<file path="config.mk">
export PLATFORM = asap7
export DESIGN_NAME = sequence_generator_flat
export DESIGN_NICKNAME = d
export VERILOG_FILES = /design/src/rtl/sequence_generator_if.sv /design/src/rtl/sequence_generator.sv /design/src/flat_wrapper.sv
export SDC_FILE = /design/constraint.sdc
export NUM_CORES = 1
export LEC_CHECK = 0
export ABC_AREA = 1
export BUFFER_PORTS_ARGS = -buffer_cell BUFx2_ASAP7_75t_R
export CAP_MARGIN = 20
export CORE_ASPECT_RATIO = 0.6
export CORE_MARGIN = 1.5
export CORE_UTILIZATION = 50
export CORNER = TC
export DETAILED_ROUTE_END_ITERATION = 16
export GPL_TIMING_DRIVEN = 0
export HOLD_SLACK_MARGIN = 8.0
export PLACE_DENSITY = 0.71
export SYNTH_ARGS = -nofsm -noshare
export SYNTH_HDL_FRONTEND = slang
export SYNTH_SLANG_ARGS = --single-unit
export TNS_END_PERCENT = 20
</file>
<file path="constraint.sdc">
# times in ps, capacitances in fF
create_clock -name i_clk -period 280 [get_ports i_clk]
set_input_delay 14 -clock i_clk [delete_from_list [all_inputs] [get_ports i_clk]]
set_output_delay 14 -clock i_clk [all_outputs]
set_load 2 [all_outputs]
</file>
<file path="src/rtl/sequence_generator_if.sv">
// Bit-serial link bundle between sequence_generator and its consumer.
// The slave modport is the generator side; the master modport drives the start command.
interface sequence_generator_if #(
   parameter int WIDTH = 6
);
   logic             i_start;
   logic [7:0]       i_repeat;
   logic [3:0]       i_gap;
   logic             o_data;
   logic             o_bit_valid;
   logic             o_busy;
   logic             o_done;
   logic [WIDTH-1:0] o_count;
   logic             o_count_end;

   modport slave (
      input  i_start,
      input  i_repeat,
      input  i_gap,
      output o_data,
      output o_bit_valid,
      output o_busy,
      output o_done,
      output o_count,
      output o_count_end
   );

   modport master (
      output i_start,
      output i_repeat,
      output i_gap,
      input  o_data,
      input  o_bit_valid,
      input  o_busy,
      input  o_done,
      input  o_count,
      input  o_count_end
   );
endinterface

</file>
<file path="src/rtl/sequence_generator.sv">
// Serial pattern transmitter: bursts of PATTERN (MSB first) with programmable repeats and gaps.
// Optional macro SEQ_GEN_LFSR_FILL_EN replaces the constant-0 fill bit with a 7-bit LFSR.
module sequence_generator #(
   parameter int                 PAT_LEN = 6,
   parameter logic [PAT_LEN-1:0] PATTERN = 6'b101001,
   parameter int                 WIDTH   = 6
) (
   input  logic                 i_clk,
   input  logic                 i_resetn,
   sequence_generator_if.slave  bus
);

   localparam int IDX_W = (PAT_LEN > 1) ? $clog2(PAT_LEN) : 1;
   localparam logic [IDX_W-1:0] LAST_IDX = IDX_W'(PAT_LEN - 1);

   localparam logic [1:0] ST_IDLE = 2'd0;
   localparam logic [1:0] ST_SEND = 2'd1;
   localparam logic [1:0] ST_GAP  = 2'd2;
   localparam logic [1:0] ST_DONE = 2'd3;

   logic [1:0]       state_q, state_d;
   logic [IDX_W-1:0] idx_q, idx_d;
   logic [7:0]       rem_q, rem_d;
   logic [3:0]       gap_q, gap_d;
   logic [3:0]       gcnt_q, gcnt_d;
   logic             data_q, data_d;
   logic             valid_q, valid_d;
   logic             busy_q, busy_d;
   logic             done_q, done_d;
   logic [WIDTH-1:0] count_q, count_d;
   logic             count_end_q, count_end_d;
   logic             fill_s;

`ifdef SEQ_GEN_LFSR_FILL_EN
   logic [6:0] lfsr_q;
   logic [6:0] lfsr_d;

   // x^7+x^6+1 Fibonacci LFSR; frozen while pattern bits are on the wire
   always_comb begin
      if (state_q != ST_SEND) begin
         lfsr_d = {lfsr_q[5:0], lfsr_q[6] ^ lfsr_q[5]};
      end else begin
         lfsr_d = lfsr_q;
      end
   end

   always_ff @(posedge i_clk or negedge i_resetn) begin
      if (!i_resetn) begin
         lfsr_q <= 7'h01;
      end else begin
         lfsr_q <= lfsr_d;
      end
   end

   assign fill_s = lfsr_q[6];
`else
   assign fill_s = 1'b0;
`endif

   // idx_q names the bit currently presented on o_data
   always_comb begin
      state_d     = state_q;
      idx_d       = idx_q;
      rem_d       = rem_q;
      gap_d       = gap_q;
      gcnt_d      = gcnt_q;
      data_d      = fill_s;
      valid_d     = 1'b0;
      done_d      = 1'b0;
      count_d     = count_q;
      count_end_d = 1'b0;

      case (state_q)
         ST_IDLE: begin
            if (bus.i_start) begin
               if (bus.i_repeat == 8'd0) begin
                  state_d = ST_DONE;
                  done_d  = 1'b1;
               end else begin
                  rem_d   = bus.i_repeat;
                  gap_d   = bus.i_gap;
                  idx_d   = LAST_IDX;
                  data_d  = PATTERN[LAST_IDX];
                  valid_d = 1'b1;
                  state_d = ST_SEND;
               end
            end else begin
               state_d = ST_IDLE;
            end
         end

         ST_SEND: begin
            if (idx_q != {IDX_W{1'b0}}) begin
               idx_d   = idx_q - IDX_W'(1);
               data_d  = PATTERN[idx_q - IDX_W'(1)];
               valid_d = 1'b1;
            end else begin
               count_d     = count_q + WIDTH'(1);
               count_end_d = (count_q == {WIDTH{1'b1}});
               rem_d       = rem_q - 8'd1;
               if (rem_q == 8'd1) begin
                  state_d = ST_DONE;
                  done_d  = 1'b1;
               end else if (gap_q != 4'd0) begin
                  state_d = ST_GAP;
                  gcnt_d  = gap_q;
               end else begin
                  idx_d   = LAST_IDX;
                  data_d  = PATTERN[LAST_IDX];
                  valid_d = 1'b1;
               end
            end
         end

         ST_GAP: begin
            // gcnt_q counts the fill cycles still to be shown, including this one
            if (gcnt_q == 4'd1) begin
               gcnt_d  = 4'd0;
               idx_d   = LAST_IDX;
               data_d  = PATTERN[LAST_IDX];
               valid_d = 1'b1;
               state_d = ST_SEND;
            end else begin
               gcnt_d = gcnt_q - 4'd1;
            end
         end

         ST_DONE: begin
            state_d = ST_IDLE;
         end

         default: begin
            state_d = ST_IDLE;
         end
      endcase

      busy_d = (state_d != ST_IDLE);
   end

   // State and every output are registered together
   always_ff @(posedge i_clk or negedge i_resetn) begin
      if (!i_resetn) begin
         state_q     <= ST_IDLE;
         idx_q       <= {IDX_W{1'b0}};
         rem_q       <= 8'd0;
         gap_q       <= 4'd0;
         gcnt_q      <= 4'd0;
         data_q      <= 1'b0;
         valid_q     <= 1'b0;
         busy_q      <= 1'b0;
         done_q      <= 1'b0;
         count_q     <= {WIDTH{1'b0}};
         count_end_q <= 1'b0;
      end else begin
         state_q     <= state_d;
         idx_q       <= idx_d;
         rem_q       <= rem_d;
         gap_q       <= gap_d;
         gcnt_q      <= gcnt_d;
         data_q      <= data_d;
         valid_q     <= valid_d;
         busy_q      <= busy_d;
         done_q      <= done_d;
         count_q     <= count_d;
         count_end_q <= count_end_d;
      end
   end

   assign bus.o_data      = data_q;
   assign bus.o_bit_valid = valid_q;
   assign bus.o_busy      = busy_q;
   assign bus.o_done      = done_q;
   assign bus.o_count     = count_q;
   assign bus.o_count_end = count_end_q;

endmodule

</file>
<file path="src/flat_wrapper.sv">
// flat-port wrapper written by rule: the top's interface ports become plain ports
module sequence_generator_flat 
#(
   parameter int                 PAT_LEN = 6,
   parameter logic [PAT_LEN-1:0] PATTERN = 6'b101001,
   parameter int                 WIDTH   = 6
)
  (i_clk, i_resetn, bus_i_start, bus_i_repeat, bus_i_gap, bus_o_data, bus_o_bit_valid, bus_o_busy, bus_o_done, bus_o_count, bus_o_count_end);
  sequence_generator_if #(.WIDTH(WIDTH)) bus_i ();
  input  logic i_clk;
  input  logic i_resetn;
  input wire logic [$bits(bus_i.i_start)-1:0] bus_i_start;
  input wire logic [$bits(bus_i.i_repeat)-1:0] bus_i_repeat;
  input wire logic [$bits(bus_i.i_gap)-1:0] bus_i_gap;
  output wire logic [$bits(bus_i.o_data)-1:0] bus_o_data;
  output wire logic [$bits(bus_i.o_bit_valid)-1:0] bus_o_bit_valid;
  output wire logic [$bits(bus_i.o_busy)-1:0] bus_o_busy;
  output wire logic [$bits(bus_i.o_done)-1:0] bus_o_done;
  output wire logic [$bits(bus_i.o_count)-1:0] bus_o_count;
  output wire logic [$bits(bus_i.o_count_end)-1:0] bus_o_count_end;
  assign bus_i.i_start = bus_i_start;
  assign bus_i.i_repeat = bus_i_repeat;
  assign bus_i.i_gap = bus_i_gap;
  assign bus_o_data = bus_i.o_data;
  assign bus_o_bit_valid = bus_i.o_bit_valid;
  assign bus_o_busy = bus_i.o_busy;
  assign bus_o_done = bus_i.o_done;
  assign bus_o_count = bus_i.o_count;
  assign bus_o_count_end = bus_i.o_count_end;
  sequence_generator #(.PAT_LEN(PAT_LEN), .PATTERN(PATTERN), .WIDTH(WIDTH)) u_core (.i_clk(i_clk), .i_resetn(i_resetn), .bus(bus_i));
endmodule
</file>
==> impl_metrics.ini, run 1 <==
[run_status]
status = completed

[detailed_routing]
drt_iter0_markers = 18
wl_um = 534
ant_nets = 0
m4_length_um = 44
drc = 0
drt-vias-per-instance = 5.99
wl_m2_um = 232
routed.top_layer = M5
routed-via-count = 2152
firstDrtPassIters = 2
wl_per_cell_um = 1.49
wl_m3_um = 239

[sta]
relSlewSlack = 0.553
fin_ws_ps = 11.7
setup_viol = 0
post-route-period-util = 0.958
max_slew.worst_pin.slew_ps = 143
max_freq_mhz = 3730
finalHoldViolations = 0
slew_violations = 0
setup_tns_ps = 0
rsz0062_at_grt = false
fin_crit_ps = 268
skew_ps = 4.39

[worst_setup_path]
cpPeakStageDelay_ps = 86
cp-end-kind = register
crit_arrival_ps = 303
cp-start-kind = register
cp.required_ps = 315
cpMostUsedCell = NOR2x2
critPathMaxFanout = 8
r2r_cells = 6
worstSetupPathType = reg2reg
slowest_stage = DFFASRHQNx1
cp_cell_sequence = INVx6 -> NOR2x2 -> NAND2x2 -> NOR2x2 -> AOI21x1 -> OA21x2

[floorplan]
io_pins = 26
core_um2 = 56.6
dieArea_um2 = 117
die-width_um = 13.0
rows = 21
die_y_um = 9.01
start_util = 0.531

[layout]
nets = 331
syn_to_final_growth_pct = 25.4
insertedDiodeCount = 0
final_layout_size_suffix_gt1_frac = 0.328
nFillCells = 308

[synthesis]
synth_comb_area_leader = simple AND/OR/NAND/NOR gates
ys_top_cells_by_count = NAND2x1 (34), DFFASRHQNx1 (32), INVx1 (28)
synthXorXnorAreaFrac = 0.0480
avgSynthCellArea_um2 = 0.135
synth_fa_ha_area_frac = 0
yosys.area_share.simple = 0.302
ys_ff_latch = 32
synth_cells = 223
synth_area_um2 = 30.1
ys_seq_area_frac = 0.403
synth_compound_area_frac = 0.181
netlist_top_cells_area = DFFASRHQNx1 (40%), NAND2x1 (9.9%), AO21x1 (6.7%)
yosysUniqueCellTypes = 26
ys.flop_type = DFFASRHQNx1
synth.most_common_cell = NAND2x1
synth_top_area_frac = 0.403
yosysWarnings = 1
ys_async_sr_fraction = 1.00
synth_area_leader_cell = DFFASRHQNx1

[power_and_ir_drop]
power_density_mw_per_mm2 = 5810
total_power_w = 0.000219
p_leak_nw = 33.2
ir_drop_uv = 2970

[clocking]
root_buffer = BUFx2
clk_pin_slew_ps = 32
cts_resized = 0
clock_sinks = 32
clock_latency_ps = 52
cts_buffers = 5
clk_path_buf_depth = 2
cts_tree = built
h-tree-depth = 2

[global_routing]
track_usage = 0.0601
grt_pass1_wl_um = 902
grt_overflow = 0
grt_max_degree = 33
grt_pass1_vias = 1966

[min_path]
holdPathStages = 4
hold_path_class = in2reg

[placed_design]
place_ws_ps = 1.23
gp_congestion = 0.504
dpl.hpwl_um = 397
io_buffers = 25

[flow_run]
maxCapViolations = 0
## registers in the layout, summed over array words and instances (netlist names)
register and cells:
u_core.rem_q 8, u_core.idx_q 3, u_core.gap_q 4, u_core.bus.o_count_end 1, u_core.state_q 2, u_core.bus.o_count 6, u_core.bus.o_done 1, u_core.gcnt_q 4
u_core.bus.o_data 1, u_core.bus.o_busy 1, u_core.bus.o_bit_valid 1
## area by class of cell
class | instances | area [µm²] | area share
tap | 42 | 1.22 | 0.0325
buffer | 3 | 0.365 | 0.00966
tie | 32 | 1.40 | 0.0371
sequential | 32 | 12.1 | 0.322
multi-input combinational | 154 | 16.0 | 0.423
inverter | 33 | 1.57 | 0.0417
timing repair buffer | 55 | 4.11 | 0.109
clock buffer | 8 | 0.948 | 0.0251
## final timing paths
| path | start | to | slack [ps] |
|---|---|---|---|
| setup / recovery | u_core.idx_q[2] | u_core.gcnt_q[2] | 12 |
| hold / removal | bus_i_gap[0] | u_core.gap_q[0] | 11 |
| setup reg to reg | u_core.idx_q[2] | u_core.gcnt_q[2] | 12 |
| hold reg to reg | u_core.bus.o_count[5] | u_core.bus.o_count_end | 75 |
| max in group asynchronous | i_resetn | u_core.state_q[1] | 233 |
| min in group asynchronous | i_resetn | u_core.bus.o_count[1] | 13 |
## stage by stage
step / area, µm² / utilization / hold slack [ps] / instances
after floorplan: 31.4 / - / -7.16 / 254
after global placement: 34.5 / 0.609 / 38.7 / 321
after detailed placement: 34.5 / 0.609 / 39.0 / 321
after CTS: 37.1 / 0.655 / 9.74 / 352
after global routing: 37.7 / 0.666 / 8.56 / 359
final: 37.7 / 0.666 / 11.3 / 359
## placed cells by master (no fill, tap or decap), types with 2 or more instances in the layout
| master | n |
|---|---|
| OAI21x1 | 16 |
| DFFASRHQNx1 | 32 |
| XOR2x2 | 8 |
| BUFx3 | 7 |
| AND2x2 | 9 |
| BUFx2 | 54 |
| INVx1 | 28 |
| OA21x2 | 7 |
| AND3x1 | 3 |
| NOR3x1 | 3 |
| NAND3x1 | 4 |
| TIEHIx1 | 32 |
| INVx2 | 4 |
| NOR2x2 | 4 |
| AOI21x1 | 6 |
| NAND2x1 | 34 |
| AO21x1 | 23 |
| NAND2x2 | 4 |
| BUFx10 | 2 |
| BUFx6f | 2 |
| NOR2x1 | 23 |
| OR3x1 | 5 |
## worst max-delay path: cells and delay by family, from the launching register on
family,cells,cell delay [ps]
buffers and inverters,1,17
AND/OR/NAND/NOR,3,69
AO/OA/AOI/OAI,2,75
flip-flops,1,86
## kinds of logic (layout without fill, tap and decap cells)
logic type / count (synthesis) / in the layout
simple gates: 92 / 92
compound gates: 53 / 53
buf+inv: 36 / 99
flops: 32 / 32
xor+xnor: 9 / 9
other cells: 1 / 32
## report_power, final
part,switching [W],internal [W],total [W],leakage [nW]
registers,0,0.0000941,0.0000941,5.60
logic,0.00000990,0.00000818,0.0000181,26.4
clock network,0.0000473,0.0000598,0.000107,1.19
## metal layers
layer / vias to the layer above / track usage
M1: 861 / -
M2: 1167 / 0.148
M3: 106 / 0.107
M4: 18 / 0.0226
M5: 0 / 0.0183
M6: 0 / 0
M7: - / 0
## repair_timing
| action | CTS | global route |
|---|---|---|
| setup endpoints to repair | 4 | 4 |
| hold buffers | 22 | 1 |
| endpoints found under the hold margin | 45 | 1 |
| pin swaps | 0 | 2 |
| setup buffers | 1 | 6 |
(Power assumes the default switching activity.)
==> run 2: changes to the inputs <==
--- a/config.mk
+++ b/config.mk
@@ -10,12 +10,12 @@
 export CAP_MARGIN = 20
 export CORE_ASPECT_RATIO = 0.6
 export CORE_MARGIN = 1.5
-export CORE_UTILIZATION = 50
+export CORE_UTILIZATION = 57
 export CORNER = TC
 export DETAILED_ROUTE_END_ITERATION = 16
 export GPL_TIMING_DRIVEN = 0
 export HOLD_SLACK_MARGIN = 8.0
-export PLACE_DENSITY = 0.71
+export PLACE_DENSITY = 0.79
 export SYNTH_ARGS = -nofsm -noshare
 export SYNTH_HDL_FRONTEND = slang
 export SYNTH_SLANG_ARGS = --single-unit
==> impl_metrics.ini, run 2 (same netlist as run 1, synthesis figures left out) <==
[layout]
final_cell_mix = BUFx2 (55), NAND2x1 (34), DFFASRHQNx1 (32), TIEHIx1 (32), INVx1 (28)
final_common_cell = BUFx2
final_layout_size_suffix_gt1_frac = 0.319
top_register = u_core.rem_q
insertedDiodeCount = 0
syn_to_final_growth_pct = 23.2
largest_reg_flops = 8
finalNonFillerCells = 353
nets = 327

[sta]
relSlewSlack = 0.555
skew_ps = 4.45
setup_tns_ps = 0
rsz0062_at_grt = false
setup_viol = 0
max_freq_mhz = 3720
post-route-period-util = 0.961
finalHoldViolations = 0
slew_violations = 0
fin_ws_ps = 11.0
fin_crit_ps = 269
max_slew.worst_pin.slew_ps = 142

[worst_setup_path]
crit_arrival_ps = 307
slowest_stage = DFFASRHQNx1
cpMostUsedCell = NOR2x2
cp_cell_sequence = INVx2 -> NOR2x2 -> NAND2x2 -> NOR2x2 -> AOI21x1 -> OA21x2
r2r_slack_ps = 11
cp-start-kind = register
path_buf_inv = 1
critPathMaxFanout = 8
cp-end-kind = register
cp.required_ps = 318
cp_top_family = simple AND/OR/NAND/NOR gates
worstSetupPathType = reg2reg
cpPeakStageDelay_ps = 72

[floorplan]
core_um2 = 50.4
dieArea_um2 = 107
rows = 20
io_pins = 26
die_y_um = 8.63
start_util = 0.596
die-width_um = 12.4

[min_path]
hold_path_class = in2async

[global_routing]
grt_max_degree = 33
track_usage = 0.0616
grt_pass1_wl_um = 864
grt_overflow = 0
grt_pass1_vias = 1924

[clocking]
cts_resized = 0
clock_latency_ps = 51
root_buffer = BUFx2
cts_tree = built
clock_sinks = 32
clk_pin_slew_ps = 29
clk_path_buf_depth = 2
cts_buffers = 5
h-tree-depth = 2

[run_status]
status = completed

[power_and_ir_drop]
p_sw_w = 0.0000543
p_seq_frac = 0.487
ir_drop_uv = 2570
p_sw_frac = 0.281
combPwrFrac = 0.092
total_power_w = 0.000194
power_density_mw_per_mm2 = 5220
clockPowerShare = 0.421
internal-power_w = 0.000139
p_leak_nw = 32.0

[placed_design]
gp_congestion = 0.515
dpl.hpwl_um = 378
dp.cells = 319
place_ws_ps = 0.829
io_buffers = 25

[detailed_routing]
wl_um = 510
ant_nets = 0
drt-vias-per-instance = 5.99
routed-via-count = 2113
firstDrtPassIters = 2
wl_per_cell_um = 1.44
drt_iter0_markers = 38
drc = 0

[flow_run]
maxCapViolations = 0
-- run 2: cell count changes in the layout (fill, tap and decap cells not counted) --
cell | previous run | this run
BUFx3 | 7 | 4
BUFx10 | 2 | 0
BUFx2 | 54 | 55
-- run 2: tightest hold or removal path, stage by stage --
cell	delay, ps
BUFx2	13
BUFx2	16
BUFx2	63
-- run 2: area by class of cell --
cell class / count / area (µm²)
tie: 32 / 1.40
tap: 40 / 1.17
timing repair buffer: 51 / 3.78
multi-input combinational: 154 / 16.0
clock buffer: 8 / 0.685
sequential: 32 / 12.1
fill: 295 / 13.4
buffer: 3 / 0.365
inverter: 33 / 1.57
-- run 2: path summary, 6_finish.rpt --
kind,start,depth (start not counted),end
min in group i_clk,bus_i_gap[1],4,u_core.gap_q[1]
min reg2reg,u_core.bus.o_count[5],2,u_core.bus.o_count_end
min,i_resetn,3,u_core.gcnt_q[2]
max,u_core.state_q[1],6,u_core.gcnt_q[2]
max in group asynchronous,i_resetn,3,u_core.bus.o_count[2]
max reg2reg,u_core.state_q[1],6,u_core.gcnt_q[2]
-- run 2: power by group through the flow --
stage	sequential (W)	clock, W	combinational [W]
after floorplan	0.0000975	0	0.00000566
after global routing	0.0000941	0.0000865	0.0000189
after CTS	0.0000942	0.0000826	0.0000176
after global placement	0.0000975	0	0.0000125
final	0.0000942	0.0000814	0.0000179
after detailed placement	0.0000975	0	0.0000125
-- run 2: metal layers --
| metal | vias up | global-route usage | routed length [µm] |
|---|---|---|---|
| M3 | 105 | 0.108 | 225 |
| M5 | 0 | 0.0249 | 26 |
| M1 | 853 | - | - |
| M7 | - | 0 | 0 |
| M4 | 22 | 0.0252 | 49 |
| M2 | 1133 | 0.148 | 208 |
| M6 | 0 | 0 | 0 |
-- run 2: through the flow --
step / utilization / area, µm² / hold WS (ps)
final: 0.735 / 37.1 / 13.2
after global placement: 0.682 / 34.4 / 38.6
after floorplan: - / 31.4 / -7.16
after CTS: 0.729 / 36.8 / 11.4
after global routing: 0.735 / 37.1 / 10.7
after detailed placement: 0.682 / 34.4 / 39.0
-- run 2: what timing repair did --
item / 4_1_cts / 5_1_grt
hold buffers: 22 / 0
setup buffers: 1 / 3
endpoints found under the setup margin: 4 / 4
pin swaps: 0 / 1
endpoints found under the hold margin: 45 / 0
==> run 3: changes to the inputs <==
--- a/config.mk
+++ b/config.mk
@@ -8,7 +8,6 @@
 export ABC_AREA = 1
 export BUFFER_PORTS_ARGS = -buffer_cell BUFx2_ASAP7_75t_R
 export CAP_MARGIN = 20
-export CORE_ASPECT_RATIO = 0.6
 export CORE_MARGIN = 1.5
 export CORE_UTILIZATION = 57
 export CORNER = TC
@@ -16,6 +15,7 @@
 export GPL_TIMING_DRIVEN = 0
 export HOLD_SLACK_MARGIN = 8.0
 export PLACE_DENSITY = 0.79
+export SETUP_SLACK_MARGIN = 50.0
 export SYNTH_ARGS = -nofsm -noshare
 export SYNTH_HDL_FRONTEND = slang
 export SYNTH_SLANG_ARGS = --single-unit
==> impl_metrics.ini, run 3 (same netlist as run 1, synthesis figures left out) <==
[worst_setup_path]
worstSetupPathType = reg2reg
r2r_start = u_core.state_q[0]
cp-end-kind = register
r2r_slack_ps = 23
critPathLaunch = u_core.state_q[0]
cp-start-kind = register
cp.required_ps = 315
reg2reg_to = u_core.rem_q[5]
r2r_cells = 5
critPathMaxFanout = 10
crit_arrival_ps = 292

[global_routing]
grt_pass1_vias = 2037
track_usage = 0.0603
grt_pass1_wl_um = 862
grt_overflow = 0
grt_max_degree = 33

[placed_design]
placed_cell_area_um2 = 34.8
gp_congestion = 0.541
dpl.hpwl_um = 372
io_buffers = 25

[layout]
nFillCells = 291
final_cell_mix = BUFx2 (53), NAND2x1 (34), DFFASRHQNx1 (32), TIEHIx1 (32), INVx1 (28)
nets = 343
top_register = u_core.rem_q
largest_reg_flops = 8
fin_area_um2 = 39.1
final_common_cell = BUFx2
insertedDiodeCount = 0
syn_to_final_growth_pct = 29.9
final_layout_size_suffix_gt1_frac = 0.353

[flow_run]
maxCapViolations = 0

[clocking]
clk_path_buf_depth = 2
clk_pin_slew_ps = 31
cts_tree = built
cts_buffers = 5
clock_latency_ps = 52
cts_resized = 0
clock_sinks = 32
h-tree-depth = 2
root_buffer = BUFx2

[power_and_ir_drop]
ir_drop_uv = 1400
power_density_mw_per_mm2 = 5580
p_leak_nw = 35.8

[sta]
fin_crit_ps = 257
slew_violations = 0
setup_tns_ps = 0
max_freq_mhz = 3890
post-route-period-util = 0.917
skew_ps = 4.85
setup_viol = 0
relSlewSlack = 0.553
rsz0062_at_grt = true
max_slew.worst_pin.slew_ps = 143
finalHoldViolations = 0

[floorplan]
die_y_um = 10.3
rows = 26
die-width_um = 10.3
dieArea_um2 = 105
core_um2 = 50.8
io_pins = 26
start_util = 0.592

[min_path]
hold_path_class = in2async

[run_status]
status = completed

[detailed_routing]
wl_per_cell_um = 1.36
routed-via-count = 2176
drc = 0
firstDrtPassIters = 2
drt-vias-per-instance = 5.71
wl_um = 520
drt_iter0_markers = 41
ant_nets = 0
-- run 3: cell count changes in the layout (fill, tap and decap cells not counted) --
| cell | change |
|---|---|
| BUFx10 | +2 |
| BUFx3 | +16 |
| BUFx2 | -2 |
-- run 3: worst max-delay path by stage --
| stage | cells past startpoint | slack, ps | end |
|---|---|---|---|
| floorplan | 7 | 20 | u_core.gcnt_q[3] |
| global placement | 7 | 4 | u_core.gcnt_q[3] |
| detailed placement | 7 | 1 | u_core.gcnt_q[3] |
| CTS | 6 | 23 | u_core.gcnt_q[2] |
| global route | 6 | 14 | u_core.gcnt_q[2] |
| finish | 5 | 23 | u_core.rem_q[5] |
-- run 3: layer usage --
metal  part of all wire  wire (µm)  global-route usage  up-vias
M1                    -          -                   -      885
M2                 0.39        201               0.130     1178
M3                 0.51        263               0.123       94
M4                0.069         36              0.0153       19
M5                0.037         19              0.0246        0
M6                    0          0                   0        0
M7                    0          0                   0        -
-- run 3: final cells by class --
type	count	area, µm²	area share
plain buffers	3	0.365	0.00933
clock buffers	8	0.948	0.0243
inverters	33	1.57	0.0403
multi-input cells	154	16.0	0.409
flip-flops and latches	32	12.1	0.310
well taps	52	1.52	0.0388
tie cells	32	1.40	0.0358
repair buffers	67	5.18	0.132
-- run 3: stage by stage --
stage | instances | power [W] | hold slack [ps] | setup slack (ps) | utilization
2_1_floorplan | 254 | 0.000103 | -7.16 | 20.2 | -
3_3_place_gp | 331 | 0.000110 | 38.6 | 4.21 | 0.685
3_5_place_dp | 331 | 0.000110 | 38.9 | 1.07 | 0.685
4_1_cts | 374 | 0.000218 | 9.83 | 22.7 | 0.757
5_1_grt | 381 | 0.000223 | 8.23 | 13.6 | 0.769
6_report | 381 | 0.000218 | 10.6 | 23.2 | 0.769
-- run 3: timing repair --
item	4_1_cts	5_1_grt
hold buffers	22	0
cloned	0	0
endpoints found under the hold margin	45	0
setup endpoints to repair	23	22
setup buffers	13	7
pin swaps	7	7
-- run 3: where the power goes --
group / leakage, nW / internal (W) / total, W / switching [W]
logic: 29.0 / 0.00000800 / 0.0000178 / 0.00000977
clock network: 1.19 / 0.0000598 / 0.000106 / 0.0000464
registers: 5.60 / 0.0000942 / 0.0000942 / 0
total: 35.8 / 0.000162 / 0.000218 / 0.0000562
-- run 3: worst max-delay path, cell delays in order, from the launching register on --
cell and delay, ps:
DFFASRHQNx1 83, NOR2x2 34, BUFx2 44, NAND2x1 32, OA21x2 27, AO21x1 18
